File: src/rtl/pipe_hazard_ctrl_pkg.sv
// Shared types for the MIPS pipeline hazard controller: FSM state encoding and register constants.
// Pure declarations; no latency and no backpressure of its own.
package mips_pipe_pkg;

    typedef enum logic [1:0] {
        RUN        = 2'd0,
        MEM_WAIT   = 2'd1,
        FLUSH_PEND = 2'd2
    } hz_state_t;

    localparam int REG_W_DEFAULT = 5;
    localparam logic [REG_W_DEFAULT-1:0] REG_ZERO = '0;

endpackage

File: src/rtl/pipe_hazard_ctrl_if.sv
// Hazard-controller bundle: master is the pipeline (drives hazard sources), slave is the controller.
// With HAZARD_PERF_EN defined the bundle also carries the two 32-bit performance counters.
interface pipe_hazard_ctrl_if #(
    parameter int REG_W = mips_pipe_pkg::REG_W_DEFAULT
);
    logic [REG_W-1:0] id_rs;
    logic [REG_W-1:0] id_rt;
    logic             id_uses_rt;
    logic             ex_mem_read;
    logic [REG_W-1:0] ex_rt;
    logic             mispredict;
    logic             id_jump;
    logic             dmem_req;
    logic             dmem_ready;

    logic             pc_stall;
    logic             ifid_stall;
    logic             ifid_flush;
    logic             idex_flush;
    logic             exmem_stall;
    logic             mem_timeout;
    logic [1:0]       busy_state;

`ifdef HAZARD_PERF_EN
    logic [31:0]      perf_stall_cnt;
    logic [31:0]      perf_flush_cnt;

    modport master (
        output id_rs, id_rt, id_uses_rt, ex_mem_read, ex_rt,
               mispredict, id_jump, dmem_req, dmem_ready,
        input  pc_stall, ifid_stall, ifid_flush, idex_flush,
               exmem_stall, mem_timeout, busy_state,
               perf_stall_cnt, perf_flush_cnt
    );

    modport slave (
        input  id_rs, id_rt, id_uses_rt, ex_mem_read, ex_rt,
               mispredict, id_jump, dmem_req, dmem_ready,
        output pc_stall, ifid_stall, ifid_flush, idex_flush,
               exmem_stall, mem_timeout, busy_state,
               perf_stall_cnt, perf_flush_cnt
    );
`else
    modport master (
        output id_rs, id_rt, id_uses_rt, ex_mem_read, ex_rt,
               mispredict, id_jump, dmem_req, dmem_ready,
        input  pc_stall, ifid_stall, ifid_flush, idex_flush,
               exmem_stall, mem_timeout, busy_state
    );

    modport slave (
        input  id_rs, id_rt, id_uses_rt, ex_mem_read, ex_rt,
               mispredict, id_jump, dmem_req, dmem_ready,
        output pc_stall, ifid_stall, ifid_flush, idex_flush,
               exmem_stall, mem_timeout, busy_state
    );
`endif

endinterface

File: src/rtl/pipe_hazard_ctrl_perf_cnt.sv
// Free-running 32-bit counters of stall cycles and IF/ID flush cycles, wrapping at 2^32.
// Latency: counts visible the cycle after the event; no backpressure.
module hazard_perf_cnt (
    input  logic        clock,
    input  logic        reset,
    input  logic        stall,
    input  logic        flush,
    output logic [31:0] stall_cnt,
    output logic [31:0] flush_cnt
);

    always_ff @(posedge clock or posedge reset) begin
        if (reset) begin
            stall_cnt <= '0;
            flush_cnt <= '0;
        end else begin
            if (stall) stall_cnt <= stall_cnt + 32'd1;
            if (flush) flush_cnt <= flush_cnt + 32'd1;
        end
    end

endmodule

File: src/rtl/pipe_hazard_ctrl.sv
// Stall/flush sequencer for the 5-stage pipeline; controls are combinational off a registered FSM.
// Backpressure: dmem wait holds PC..EX/MEM; build with HAZARD_PERF_EN for the perf counters.
module pipe_hazard_ctrl
    import mips_pipe_pkg::*;
#(
    parameter int REG_W       = REG_W_DEFAULT,
    parameter int MEM_TIMEOUT = 64
) (
    input  logic               clock,
    input  logic               reset,
    pipe_hazard_ctrl_if.slave  bus
);

    localparam int              CNT_W   = $clog2(MEM_TIMEOUT + 1);
    localparam logic [CNT_W-1:0] CNT_MAX = CNT_W'(MEM_TIMEOUT);

    hz_state_t        state_q, state_d;
    logic [CNT_W-1:0] wait_cnt_q, wait_cnt_d;
    logic             flush_pend_q, flush_pend_d;

    logic [REG_W-1:0] rs, rt, ld_rt;
    logic             load_use;
    logic             pc_stall_c, ifid_stall_c, ifid_flush_c, idex_flush_c;
    logic             exmem_stall_c, mem_timeout_c;

    assign rs    = bus.id_rs;
    assign rt    = bus.id_rt;
    assign ld_rt = bus.ex_rt;

    assign load_use = bus.ex_mem_read && (ld_rt != REG_W'(REG_ZERO)) &&
                      ((ld_rt == rs) || (bus.id_uses_rt && (ld_rt == rt)));

    always_ff @(posedge clock or posedge reset) begin
        if (reset) begin
            state_q      <= RUN;
            wait_cnt_q   <= '0;
            flush_pend_q <= 1'b0;
        end else begin
            state_q      <= state_d;
            wait_cnt_q   <= wait_cnt_d;
            flush_pend_q <= flush_pend_d;
        end
    end

    always_comb begin
        state_d       = state_q;
        wait_cnt_d    = wait_cnt_q;
        flush_pend_d  = flush_pend_q;
        pc_stall_c    = 1'b0;
        ifid_stall_c  = 1'b0;
        ifid_flush_c  = 1'b0;
        idex_flush_c  = 1'b0;
        exmem_stall_c = 1'b0;
        mem_timeout_c = 1'b0;

        unique case (state_q)
            RUN: begin
                if (bus.dmem_req && !bus.dmem_ready) begin
                    // Memory wait outranks a mispredict; the redirect is replayed after the wait.
                    pc_stall_c    = 1'b1;
                    ifid_stall_c  = 1'b1;
                    exmem_stall_c = 1'b1;
                    flush_pend_d  = bus.mispredict;
                    wait_cnt_d    = CNT_W'(1);
                    state_d       = MEM_WAIT;
                end else if (bus.mispredict) begin
                    ifid_flush_c = 1'b1;
                    idex_flush_c = 1'b1;
                end else if (load_use) begin
                    pc_stall_c   = 1'b1;
                    ifid_stall_c = 1'b1;
                    idex_flush_c = 1'b1;
                end else if (bus.id_jump) begin
                    ifid_flush_c = 1'b1;
                end
            end
            MEM_WAIT: begin
                if (bus.dmem_ready) begin
                    flush_pend_d = flush_pend_q || bus.mispredict;
                    wait_cnt_d   = '0;
                    state_d      = (flush_pend_q || bus.mispredict) ? FLUSH_PEND : RUN;
                end else if (wait_cnt_q == CNT_MAX) begin
                    // Abort drops the stalled access and any redirect queued behind it.
                    pc_stall_c    = 1'b1;
                    ifid_stall_c  = 1'b1;
                    exmem_stall_c = 1'b1;
                    idex_flush_c  = 1'b1;
                    mem_timeout_c = 1'b1;
                    flush_pend_d  = 1'b0;
                    wait_cnt_d    = '0;
                    state_d       = RUN;
                end else begin
                    pc_stall_c    = 1'b1;
                    ifid_stall_c  = 1'b1;
                    exmem_stall_c = 1'b1;
                    flush_pend_d  = flush_pend_q || bus.mispredict;
                    if (wait_cnt_q != '1) wait_cnt_d = wait_cnt_q + 1'b1;
                end
            end
            FLUSH_PEND: begin
                ifid_flush_c = 1'b1;
                idex_flush_c = 1'b1;
                flush_pend_d = 1'b0;
                state_d      = RUN;
            end
            default: begin
                flush_pend_d = 1'b0;
                wait_cnt_d   = '0;
                state_d      = RUN;
            end
        endcase
    end

    assign bus.pc_stall    = !reset && pc_stall_c;
    assign bus.ifid_stall  = !reset && ifid_stall_c;
    assign bus.ifid_flush  = !reset && ifid_flush_c;
    assign bus.idex_flush  = !reset && idex_flush_c;
    assign bus.exmem_stall = !reset && exmem_stall_c;
    assign bus.mem_timeout = !reset && mem_timeout_c;
    assign bus.busy_state  = reset ? 2'b00 : state_q;

`ifdef HAZARD_PERF_EN
    hazard_perf_cnt u_perf (
        .clock     (clock),
        .reset     (reset),
        .stall     (bus.pc_stall),
        .flush     (bus.ifid_flush),
        .stall_cnt (bus.perf_stall_cnt),
        .flush_cnt (bus.perf_flush_cnt)
    );
`endif

endmodule

File: src/flat_wrapper.sv
// flat-port wrapper written by rule: the top's interface ports become plain ports
module pipe_hazard_ctrl_flat import mips_pipe_pkg::*;
#(
    parameter int REG_W       = REG_W_DEFAULT,
    parameter int MEM_TIMEOUT = 64
)
  (clock, reset, bus_id_rs, bus_id_rt, bus_id_uses_rt, bus_ex_mem_read, bus_ex_rt, bus_mispredict, bus_id_jump, bus_dmem_req, bus_dmem_ready, bus_pc_stall, bus_ifid_stall, bus_ifid_flush, bus_idex_flush, bus_exmem_stall, bus_mem_timeout, bus_busy_state);
  pipe_hazard_ctrl_if #(.REG_W(REG_W)) bus_i ();
  input  logic clock;
  input  logic reset;
  input wire logic [$bits(bus_i.id_rs)-1:0] bus_id_rs;
  input wire logic [$bits(bus_i.id_rt)-1:0] bus_id_rt;
  input wire logic [$bits(bus_i.id_uses_rt)-1:0] bus_id_uses_rt;
  input wire logic [$bits(bus_i.ex_mem_read)-1:0] bus_ex_mem_read;
  input wire logic [$bits(bus_i.ex_rt)-1:0] bus_ex_rt;
  input wire logic [$bits(bus_i.mispredict)-1:0] bus_mispredict;
  input wire logic [$bits(bus_i.id_jump)-1:0] bus_id_jump;
  input wire logic [$bits(bus_i.dmem_req)-1:0] bus_dmem_req;
  input wire logic [$bits(bus_i.dmem_ready)-1:0] bus_dmem_ready;
  output wire logic [$bits(bus_i.pc_stall)-1:0] bus_pc_stall;
  output wire logic [$bits(bus_i.ifid_stall)-1:0] bus_ifid_stall;
  output wire logic [$bits(bus_i.ifid_flush)-1:0] bus_ifid_flush;
  output wire logic [$bits(bus_i.idex_flush)-1:0] bus_idex_flush;
  output wire logic [$bits(bus_i.exmem_stall)-1:0] bus_exmem_stall;
  output wire logic [$bits(bus_i.mem_timeout)-1:0] bus_mem_timeout;
  output wire logic [$bits(bus_i.busy_state)-1:0] bus_busy_state;
  assign bus_i.id_rs = bus_id_rs;
  assign bus_i.id_rt = bus_id_rt;
  assign bus_i.id_uses_rt = bus_id_uses_rt;
  assign bus_i.ex_mem_read = bus_ex_mem_read;
  assign bus_i.ex_rt = bus_ex_rt;
  assign bus_i.mispredict = bus_mispredict;
  assign bus_i.id_jump = bus_id_jump;
  assign bus_i.dmem_req = bus_dmem_req;
  assign bus_i.dmem_ready = bus_dmem_ready;
  assign bus_pc_stall = bus_i.pc_stall;
  assign bus_ifid_stall = bus_i.ifid_stall;
  assign bus_ifid_flush = bus_i.ifid_flush;
  assign bus_idex_flush = bus_i.idex_flush;
  assign bus_exmem_stall = bus_i.exmem_stall;
  assign bus_mem_timeout = bus_i.mem_timeout;
  assign bus_busy_state = bus_i.busy_state;
  pipe_hazard_ctrl #(.REG_W(REG_W), .MEM_TIMEOUT(MEM_TIMEOUT)) u_core (.clock(clock), .reset(reset), .bus(bus_i));
endmodule
File: config.mk
export PLATFORM = ihp-sg13g2
export DESIGN_NAME = pipe_hazard_ctrl_flat
export DESIGN_NICKNAME = d
export VERILOG_FILES = /design/src/rtl/pipe_hazard_ctrl_pkg.sv /design/src/rtl/pipe_hazard_ctrl_if.sv /design/src/rtl/pipe_hazard_ctrl_perf_cnt.sv /design/src/rtl/pipe_hazard_ctrl.sv /design/src/flat_wrapper.sv
export SDC_FILE = /design/constraint.sdc
export NUM_CORES = 1
export LEC_CHECK = 0
export ABC_AREA = 1
export BUFFER_PORTS_ARGS = -buffer_cell sg13g2_buf_1
export CELL_PAD_IN_SITES_DETAIL_PLACEMENT = 1
export CELL_PAD_IN_SITES_GLOBAL_PLACEMENT = 2
export CORE_MARGIN = 17
export CORE_UTILIZATION = 31
export DETAILED_ROUTE_END_ITERATION = 16
export PLACE_DENSITY = 0.94
export SETUP_SLACK_MARGIN = 0.05
export SYNTH_ARGS = -nofsm -noshare
export SYNTH_HDL_FRONTEND = slang
export SYNTH_SLANG_ARGS = --single-unit
File: constraint.sdc
create_clock -name clock -period 2.58 [get_ports clock]
set_clock_uncertainty 0.2 [all_clocks]
set_input_delay 0.516 -clock clock [delete_from_list [all_inputs] [get_ports clock]]
set_output_delay 0.516 -clock clock [all_outputs]
set_load 0.005 [all_outputs]
; Word level (Yosys, flattened, before mapping)
; Cells that the tools add are included.
[word_totals]
word_cells = 64
ram_bits = 0
mem_bits_ro = 0
n_memories = 0
latchBits = 0
register_bits = 10
[classes]
order_cmp = 0
eq_ne = 9
muxes = 33
addsub = 1
shifts = 0
bitwise_logic = 1
div_mod_pow = 0
reduce_logical = 17
multipliers = 0
[op_table]
columns = op, n
row1 = two-way mux 7 bit, 4
row2 = case mux 7 bit (3 select lines), 1
row3 = two-way mux 1 bit, 17
row4 = equality test 5 bit, 2
row5 = two-way mux 2 bit, 5
row6 = logical AND 1 bit, 9
row7 = case mux 1 bit (2 select lines), 4
row8 = "adder 7 x 1 -> 7 bit, second input constant", 1
row9 = "equality test 7 bit, second input constant", 1
row10 = "!= test 7 bit, second input constant", 1
row11 = nonzero test 5 bit, 1
row12 = "!= test 4 x 2 -> 1 bit, second input constant", 1
row13 = case mux 2 bit (2 select lines), 1
row14 = "!= test 3 x 2 -> 1 bit, second input constant", 1
row15 = case mux 1 bit (3 select lines), 1
row16 = AND reduction 3 bit, 1
row17 = "equality test 2 x 1 -> 1 bit, second input constant", 1
row18 = "equality test 2 bit, second input constant", 1
row19 = logical NOT 1 bit, 2
row20 = logical NOT 2 bit, 1
row21 = logical OR 1 bit, 2
row22 = "!= test 2 x 1 -> 1 bit, second input constant", 1
row23 = AND reduction 2 bit, 1
row24 = inverter 1 bit, 1

; Depth between registers and ports, before layout
; Gate-level depths: netlist (run 1).
[logic_depth]
depth_word = 9
depth_mapped = 10
ltp_nobuf = 10

; Worst setup path before layout (run 1)
; OpenSTA, ideal clock, no wires.
[synth_path]
path_kind = input to output
start = input port bus_ex_rt[4]
end = output port bus_pc_stall
path_slack_ns = 0.797
n_path_buf = 1
arrival_ns = 1.067
cell_stages = 9
t_required_ns = 1.864
path_cell_list = inv_1 -> nand2_1 -> nand2_1 -> nor2_1 -> nand3_1 -> nand2_1 -> nand2_1 -> o21ai_1 -> buf_1
[synth_between]
elab_chain_cells = 9
elab_cells_between_ends = 12
classes_between = eq/ne: 2 / mux: 4 / reduce/logical: 6
[synth_lines]
columns = item, line_no
row1 = start: declaration, flat_wrapper.sv:15  ; input wire logic [$bits(bus_i.ex_rt)-1:0] bus_ex_rt;
row2 = equality test 5 bit, pipe_hazard_ctrl.sv:31  ; ((ld_rt == rs) || (bus.id_uses_rt && (ld_rt == rt)));
row3 = logical AND 1 bit, pipe_hazard_ctrl.sv:31
row4 = logical OR 1 bit, pipe_hazard_ctrl.sv:31
row5 = logical AND 1 bit (*), pipe_hazard_ctrl.sv:30  ; assign load_use = bus.ex_mem_read && (ld_rt != REG_W'(REG_ZERO)) &&
row6 = two-way mux 1 bit (*) (3 in series), -
row7 = case mux 1 bit (2 select lines) (*), -
row8 = logical AND 1 bit (*), -
row9 = end: declaration, flat_wrapper.sv:20  ; output wire logic [$bits(bus_i.pc_stall)-1:0] bus_pc_stall;
; Mark *: on every way between the ends. The rest lies on a longest branch, timed or not.

; Final worst setup path (run 1)
[layout_path]
start = input port bus_ex_rt[3]
end = output port bus_idex_flush
[layout_between]
elab_chain_cells = 9
elab_cells_between_ends = 12
classes_between = eq/ne: 2 / mux: 4 / reduce/logical: 6
[layout_lines]
columns = item, line_no
row1 = equality test 5 bit, pipe_hazard_ctrl.sv:31
row2 = logical AND 1 bit, pipe_hazard_ctrl.sv:31
row3 = logical OR 1 bit, pipe_hazard_ctrl.sv:31
row4 = logical AND 1 bit (*), pipe_hazard_ctrl.sv:30
row5 = two-way mux 1 bit (*), pipe_hazard_ctrl.sv:69  ; end else if (load_use) begin
row6 = two-way mux 1 bit (*), pipe_hazard_ctrl.sv:66  ; end else if (bus.mispredict) begin
row7 = two-way mux 1 bit (*), pipe_hazard_ctrl.sv:58  ; if (bus.dmem_req && !bus.dmem_ready) begin
row8 = case mux 1 bit (3 select lines) (*), pipe_hazard_ctrl.sv:56  ; unique case (state_q)
row9 = logical AND 1 bit (*), pipe_hazard_ctrl.sv:117  ; assign bus.idex_flush = !reset && idex_flush_c;
row10 = end: declaration, flat_wrapper.sv:23  ; output wire logic [$bits(bus_i.idex_flush)-1:0] bus_idex_flush;
; Marked as above.

==> run_results.csv, run 1 <==
group,metric,value,unit
job,maxCapViolations,0,
global_routing,first_global_vias,888,
route,first_iter_violations,36,
clock_tree,postCtsHoldBufs,0,
final_layout,finalNonFillerCells,157,
placed_design,dp_hpwl,2990,µm
setup_path,worstSetupPathType,"input port to output port",
clock_tree,cts_setup_buffers,0,
final_layout,area_growth,17.1,%
synthesis,synth_cell_type_count,19,
clock_tree,cts.clk_slew.worst_paths,0.06,ns
synthesis,synthTopCellsByArea,"dfrbpq_1 34%, nand2_1 18%, nor2_1 7.1%, inv_1 6.8%, o21ai_1 5.7%",
route,routed_via_density,5.19,
timing,setup_viol,0,
timing,finalCritPeriodShare,78.3,%
worst_hold_path,hold_path_class,"flip-flop to flip-flop",
synthesis,syn_area,1430,µm²
die,die_w,102,µm
clock_tree,clock_sinks,10,
timing,finalSetupTns,0,ns
synthesis,yosysTopAreaCellShare,34.2,%
die,ios,31,
synthesis,yosysTopAreaCell,"dfrbpq_1",
route,wire_per_inst,21.5,µm
clock_tree,cts_root_buf,"buf_2",
clock_tree,cts_resized,0,
synthesis,synth_nets,147,
clock_tree,clockBufferDepth,2,
global_routing,grt_pass1_wl,5540,µm
setup_path,crit_fanout,4,
timing,period_needed,2.02,ns
timing,hold_viol,0,
die,num_rows,17,
die,initial_core_util,33.2,%
global_routing,grt_max_degree,9,
placed_design,dp.cells,154,
pwr,peakVddDrop,0.00160,V
setup_path,start_kind,"input port",
final_layout,drive_gt1_share,5.73,%
pwr,p_leak,149,nW
route,num_vias,815,
timing,drv_fanout,0,
placed_design,io_buffers,30,
final_layout,fillCellCount,367,
timing,tightestPinTransition,0.223,ns
route,routed_wl,3370,µm
clock_tree,cts_tree,"built",
global_routing,gr-total-overflow,0,
synthesis,ys_ff_latch,10,
route,drc,0,
setup_path,cp-end-kind,"output port",
final_layout,diodes,0,
final_layout,nets,182,
die,core_area,4320,µm²
die,die_area,10400,µm²
synthesis,avgSynthCellArea,11.5,µm²
synthesis,yosysSeqAreaShare,34.2,%
setup_path,critPathArrivalTime,1.30,ns
clock_tree,clock_latency,0.16,ns
timing,rsz0062_at_grt,"no",
die,fp.dieH,102,µm
synthesis,yosysWarnings,1,
placed_design,routabilityCongestion,0.523,
route,antenna_left,0,
setup_path,required,1.86,ns
global_routing,antenna_found_initial,0,
synthesis,netlist_instances,124,
placed_design,postPlaceCellArea,1650,µm²
timing,drv_slew,0,
timing,slew_headroom,91.1,%
status,status,"complete, no violations",
timing,max_freq,495,MHz
die,nWellTaps,0,
route,dr.pass1.iters,3,
global_routing,grt_usage,4.70,%
final_layout,final_area,1680,µm²
clock_tree,htreeDepth,1,
pwr,pwr_density_cell,233,nW/µm²
clock_tree,cts_made_buffers,3,
## cells by family after synthesis
group	after synthesis	share of synthesized area (%)
AOI/OAI and AO/OA	15	10.1
xor gates and xnor gates	7	7.10
buffers and inverters	19	7.35
DFF	10	34.2
and+or+nand+nor	73	41.2
## critical path, cell delays in order
cell      delay (ns)
buf_1           0.10
xnor2_1         0.11
nand2_1         0.07
nor2b_1         0.08
nand2_1         0.06
nand2_1         0.04
nand2_1         0.08
nand2_1         0.06
nand2_1         0.06
nand2b_1        0.05
buf_1           0.08
## flip-flops by register name, indices dropped and copies added, names as in the netlist
register	flops
u_core.state_q	2
u_core.flush_pend_q	1
u_core.wait_cnt_q	7
## synthesized netlist by cell type
master    number
a21oi_2        1
o21ai_1        9
a21o_1         1
nand3_1        6
inv_1         18
nand2b_1       3
xnor2_1        4
buf_1          1
dfrbpq_1      10
nor4_1         1
nor2_2         3
nand3b_1       2
nand2_1       36
nor3_1         2
xor2_1         3
nor2b_1        4
a21oi_1        4
nand2_2        2
nor2_1        14
## final cells by class
type | count | area (µm²) | area share [%]
Timing Repair Buffer | 31 | 225 | 13.4
Sequential cell | 10 | 490 | 29.2
Clock buffer | 3 | 27.2 | 1.62
Inverter | 18 | 98.0 | 5.84
Multi-Input combinational cell | 95 | 836 | 49.9
## per-stage QoR
| stage | hold slack, ns | setup WS, ns | total power [mW] | util, % |
|---|---|---|---|---|
| global route | 0.134 | 0.440 | 0.410 | 38.8 |
| floorplan | 0.0691 | 0.797 | 0.305 | - |
| detailed placement | 0.0890 | 0.554 | 0.340 | 38.2 |
| global placement | 0.0853 | 0.635 | 0.334 | 38.2 |
| finish | 0.103 | 0.559 | 0.391 | 38.8 |
| CTS | 0.107 | 0.551 | 0.394 | 38.8 |
## placed cells by master (no fill, tap or decap)
| cell type | count |
|---|---|
| buf_2 | 3 |
| nor2_1 | 14 |
| inv_1 | 18 |
| nand2_2 | 2 |
| nor2b_1 | 4 |
| nand2_1 | 36 |
| nor2_2 | 3 |
| a21oi_1 | 4 |
| nor3_1 | 2 |
| xnor2_1 | 4 |
| dfrbpq_1 | 10 |
| buf_1 | 31 |
| nand3b_1 | 2 |
| nand2b_1 | 3 |
| nand3_1 | 6 |
| a21oi_2 | 1 |
| o21ai_1 | 9 |
| nor4_1 | 1 |
| xor2_1 | 3 |
| a21o_1 | 1 |
## worst paths after layout
path	from	end	slack, ns	cells after the start
worst max register to register	u_core.wait_cnt_q[0]	u_core.wait_cnt_q[0]	1.23	8
worst min-delay path	u_core.flush_pend_q	u_core.flush_pend_q	0.10	2
worst min register to register	u_core.flush_pend_q	u_core.flush_pend_q	0.10	2
min in group asynchronous	reset	u_core.flush_pend_q	0.49	2
worst max-delay path	bus_ex_rt[3]	bus_idex_flush	0.56	11
max in group asynchronous	reset	u_core.wait_cnt_q[4]	1.39	3
## power breakdown
| group | internal [mW] | switching, mW |
|---|---|---|
| Sequential | 0.236 | 0.0124 |
| Combinational | 0.0349 | 0.0530 |
| Clock | 0.0231 | 0.0313 |
| Total | 0.294 | 0.0967 |
## per-layer routing
layer / track usage (%) / up-vias / part of all wire (%) / wire length (µm)
Metal5: 0 / - / 0 / 0
Metal4: 0 / 0 / 0.56 / 19
Metal3: 5.45 / 4 / 32 / 1070
Metal2: 14.7 / 352 / 67 / 2270
Metal1: - / 459 / - / -
Note: power is estimated with default switching activity, not from simulation.
==> run 2: changes to the inputs <==
CORE_UTILIZATION = 28   (was 31)
PLACE_DENSITY = 0.87   (was 0.94)
clock period = 2 ns   (was 2.58 ns; I/O delays follow)
==> run_results.csv, run 2 (synthesized netlist as in run 1, its figures left out) <==
group,metric,value,unit
setup_path,start_kind,"flip-flop",
global_routing,grt_pass1_wl,5530,µm
route,num_vias,830,
die,fp.dieH,106,µm
timing,drv_fanout,0,
timing,hold_viol,0,
clock_tree,htreeDepth,1,
die,nWellTaps,0,
die,num_rows,18,
status,status,"complete, no violations",
setup_path,reg2reg_from,"u_core.wait_cnt_q[0]",
timing,finalWorstSetupSlack,0.224,ns
timing,whs,0.106,ns
die,initial_core_util,29.6,%
placed_design,io_buffers,30,
timing,max_freq,563,MHz
setup_path,cpPeakStageDelay,0.21,ns
final_layout,diodes,0,
timing,slew_headroom,92.0,%
placed_design,postPlaceCellArea,1650,µm²
route,wl_metal2,1840,µm
timing,tightestPinTransition,0.201,ns
timing,finalCritPeriodShare,88.8,%
worst_hold_path,hold_depth,2,
pwr,report.power.total,533,µW
final_layout,area_growth,18.3,%
setup_path,critPathSlowestCell,"dfrbpq_1",
final_layout,final_area,1690,µm²
timing,drv_slew,0,
placed_design,routabilityCongestion,0.533,
worst_hold_path,worstHoldStart,"u_core.flush_pend_q",
route,routed.top_layer,"Metal4",
final_layout,reg_top3,"u_core.wait_cnt_q: 7 flops, u_core.state_q: 2 flops, u_core.flush_pend_q: 1 flops",
setup_path,worstReg2RegEnd,"u_core.wait_cnt_q[0]",
route,first_iter_violations,39,
clock_tree,clock_sinks,10,
die,die_area,11100,µm²
timing,rsz0062_at_grt,"no",
setup_path,crit_fanout,5,
final_layout,largest_reg_flops,7,
setup_path,crit_chain,"nor2_1, inv_1, a21oi_1, a21oi_2, nor2_1, inv_1, a21oi_1, buf_1",
global_routing,gr-total-overflow,0,
route,routed_wl,3320,µm
clock_tree,clockBufferDepth,2,
timing,period_needed,1.78,ns
setup_path,worstSetupPathType,"flip-flop to output port",
pwr,pwr_density_cell,315,nW/µm²
route,routed_via_density,5.29,
final_layout,finalNonFillerCells,157,
global_routing,antenna_found_initial,0,
setup_path,critPathArrivalTime,1.18,ns
die,ios,31,
route,dr.pass1.iters,4,
final_layout,final_util,35.0,%
global_routing,first_global_vias,914,
final_layout,layout_commonest_cell,"nand2_1",
die,core_area,4830,µm²
final_layout,drive_gt1_share,5.73,%
route,drc,0,
route,wire_per_inst,21.2,µm
final_layout,regMostFlops,"u_core.wait_cnt_q",
placed_design,dp_slack,0.205,ns
clock_tree,cts_setup_buffers,0,
die,die_w,106,µm
timing,setup_viol,0,
final_layout,layout_common_cells,"36 x nand2_1, 31 x buf_1, 18 x inv_1",
route,wl_metal3,1410,µm
pwr,p_leak,181,nW
placed_design,dp_hpwl,2920,µm
setup_path,r2r_cells,8,
clock_tree,clock_latency,0.17,ns
placed_design,dp.cells,154,
setup_path,r2r_slack,0.59,ns
setup_path,cp-end-kind,"output port",
setup_path,required,1.40,ns
clock_tree,cts_resized,0,
clock_tree,cts.clk_slew.worst_paths,0.04,ns
route,antenna_left,0,
clock_tree,cts_root_buf,"buf_4",
final_layout,nets,182,
global_routing,grt_usage,4.38,%
worst_hold_path,hold_path_class,"flip-flop to flip-flop",
route,wl_metal4,79,µm
clock_tree,postCtsHoldBufs,0,
pwr,peakVddDrop,0.00106,V
global_routing,grt_max_degree,9,
worst_hold_path,min_to,"u_core.flush_pend_q",
timing,finalSetupTns,0,ns
clock_tree,cts_made_buffers,3,
clock_tree,cts_tree,"built",
job,maxCapViolations,0,
run 2: cell type report:
| class | instances | area, µm² |
|---|---|---|
| Inverter | 18 | 98.0 |
| Multi-Input combinational cell | 95 | 836 |
| Clock buffer | 3 | 43.5 |
| Sequential cell | 10 | 490 |
| Fill cell | 401 | 3140 |
| Timing Repair Buffer | 31 | 225 |
run 2: worst max path at each step:
stage	startpoint	end	slack, ns	depth (start not counted)
floorplan	bus_ex_rt[4]	bus_pc_stall	0.45	9
global placement	bus_ex_rt[3]	bus_ifid_stall	0.24	9
detailed placement	bus_ex_rt[3]	bus_ifid_stall	0.21	9
CTS	u_core.state_q[1]	bus_ifid_flush	0.20	8
global route	u_core.state_q[1]	bus_ifid_flush	0.08	8
finish	u_core.state_q[1]	bus_ifid_flush	0.22	8
run 2: where the power goes:
group	internal (mW)	switching (mW)
combinational	0.0451	0.0675
sequential	0.306	0.0157
clock	0.0550	0.0434
total	0.406	0.127
run 2: per-layer routing:
layer	GRT usage, %	up-vias
Metal1	-	459
Metal2	11.4	361
Metal3	6.68	10
Metal4	0	0
Metal5	0	-
run 2: worst max-delay path: cells and delay by family (launching register included):
family | cells | cell delay, ns
compound gates | 3 | 0.31
buf+inv | 3 | 0.22
flops | 1 | 0.21
simple gates | 2 | 0.28
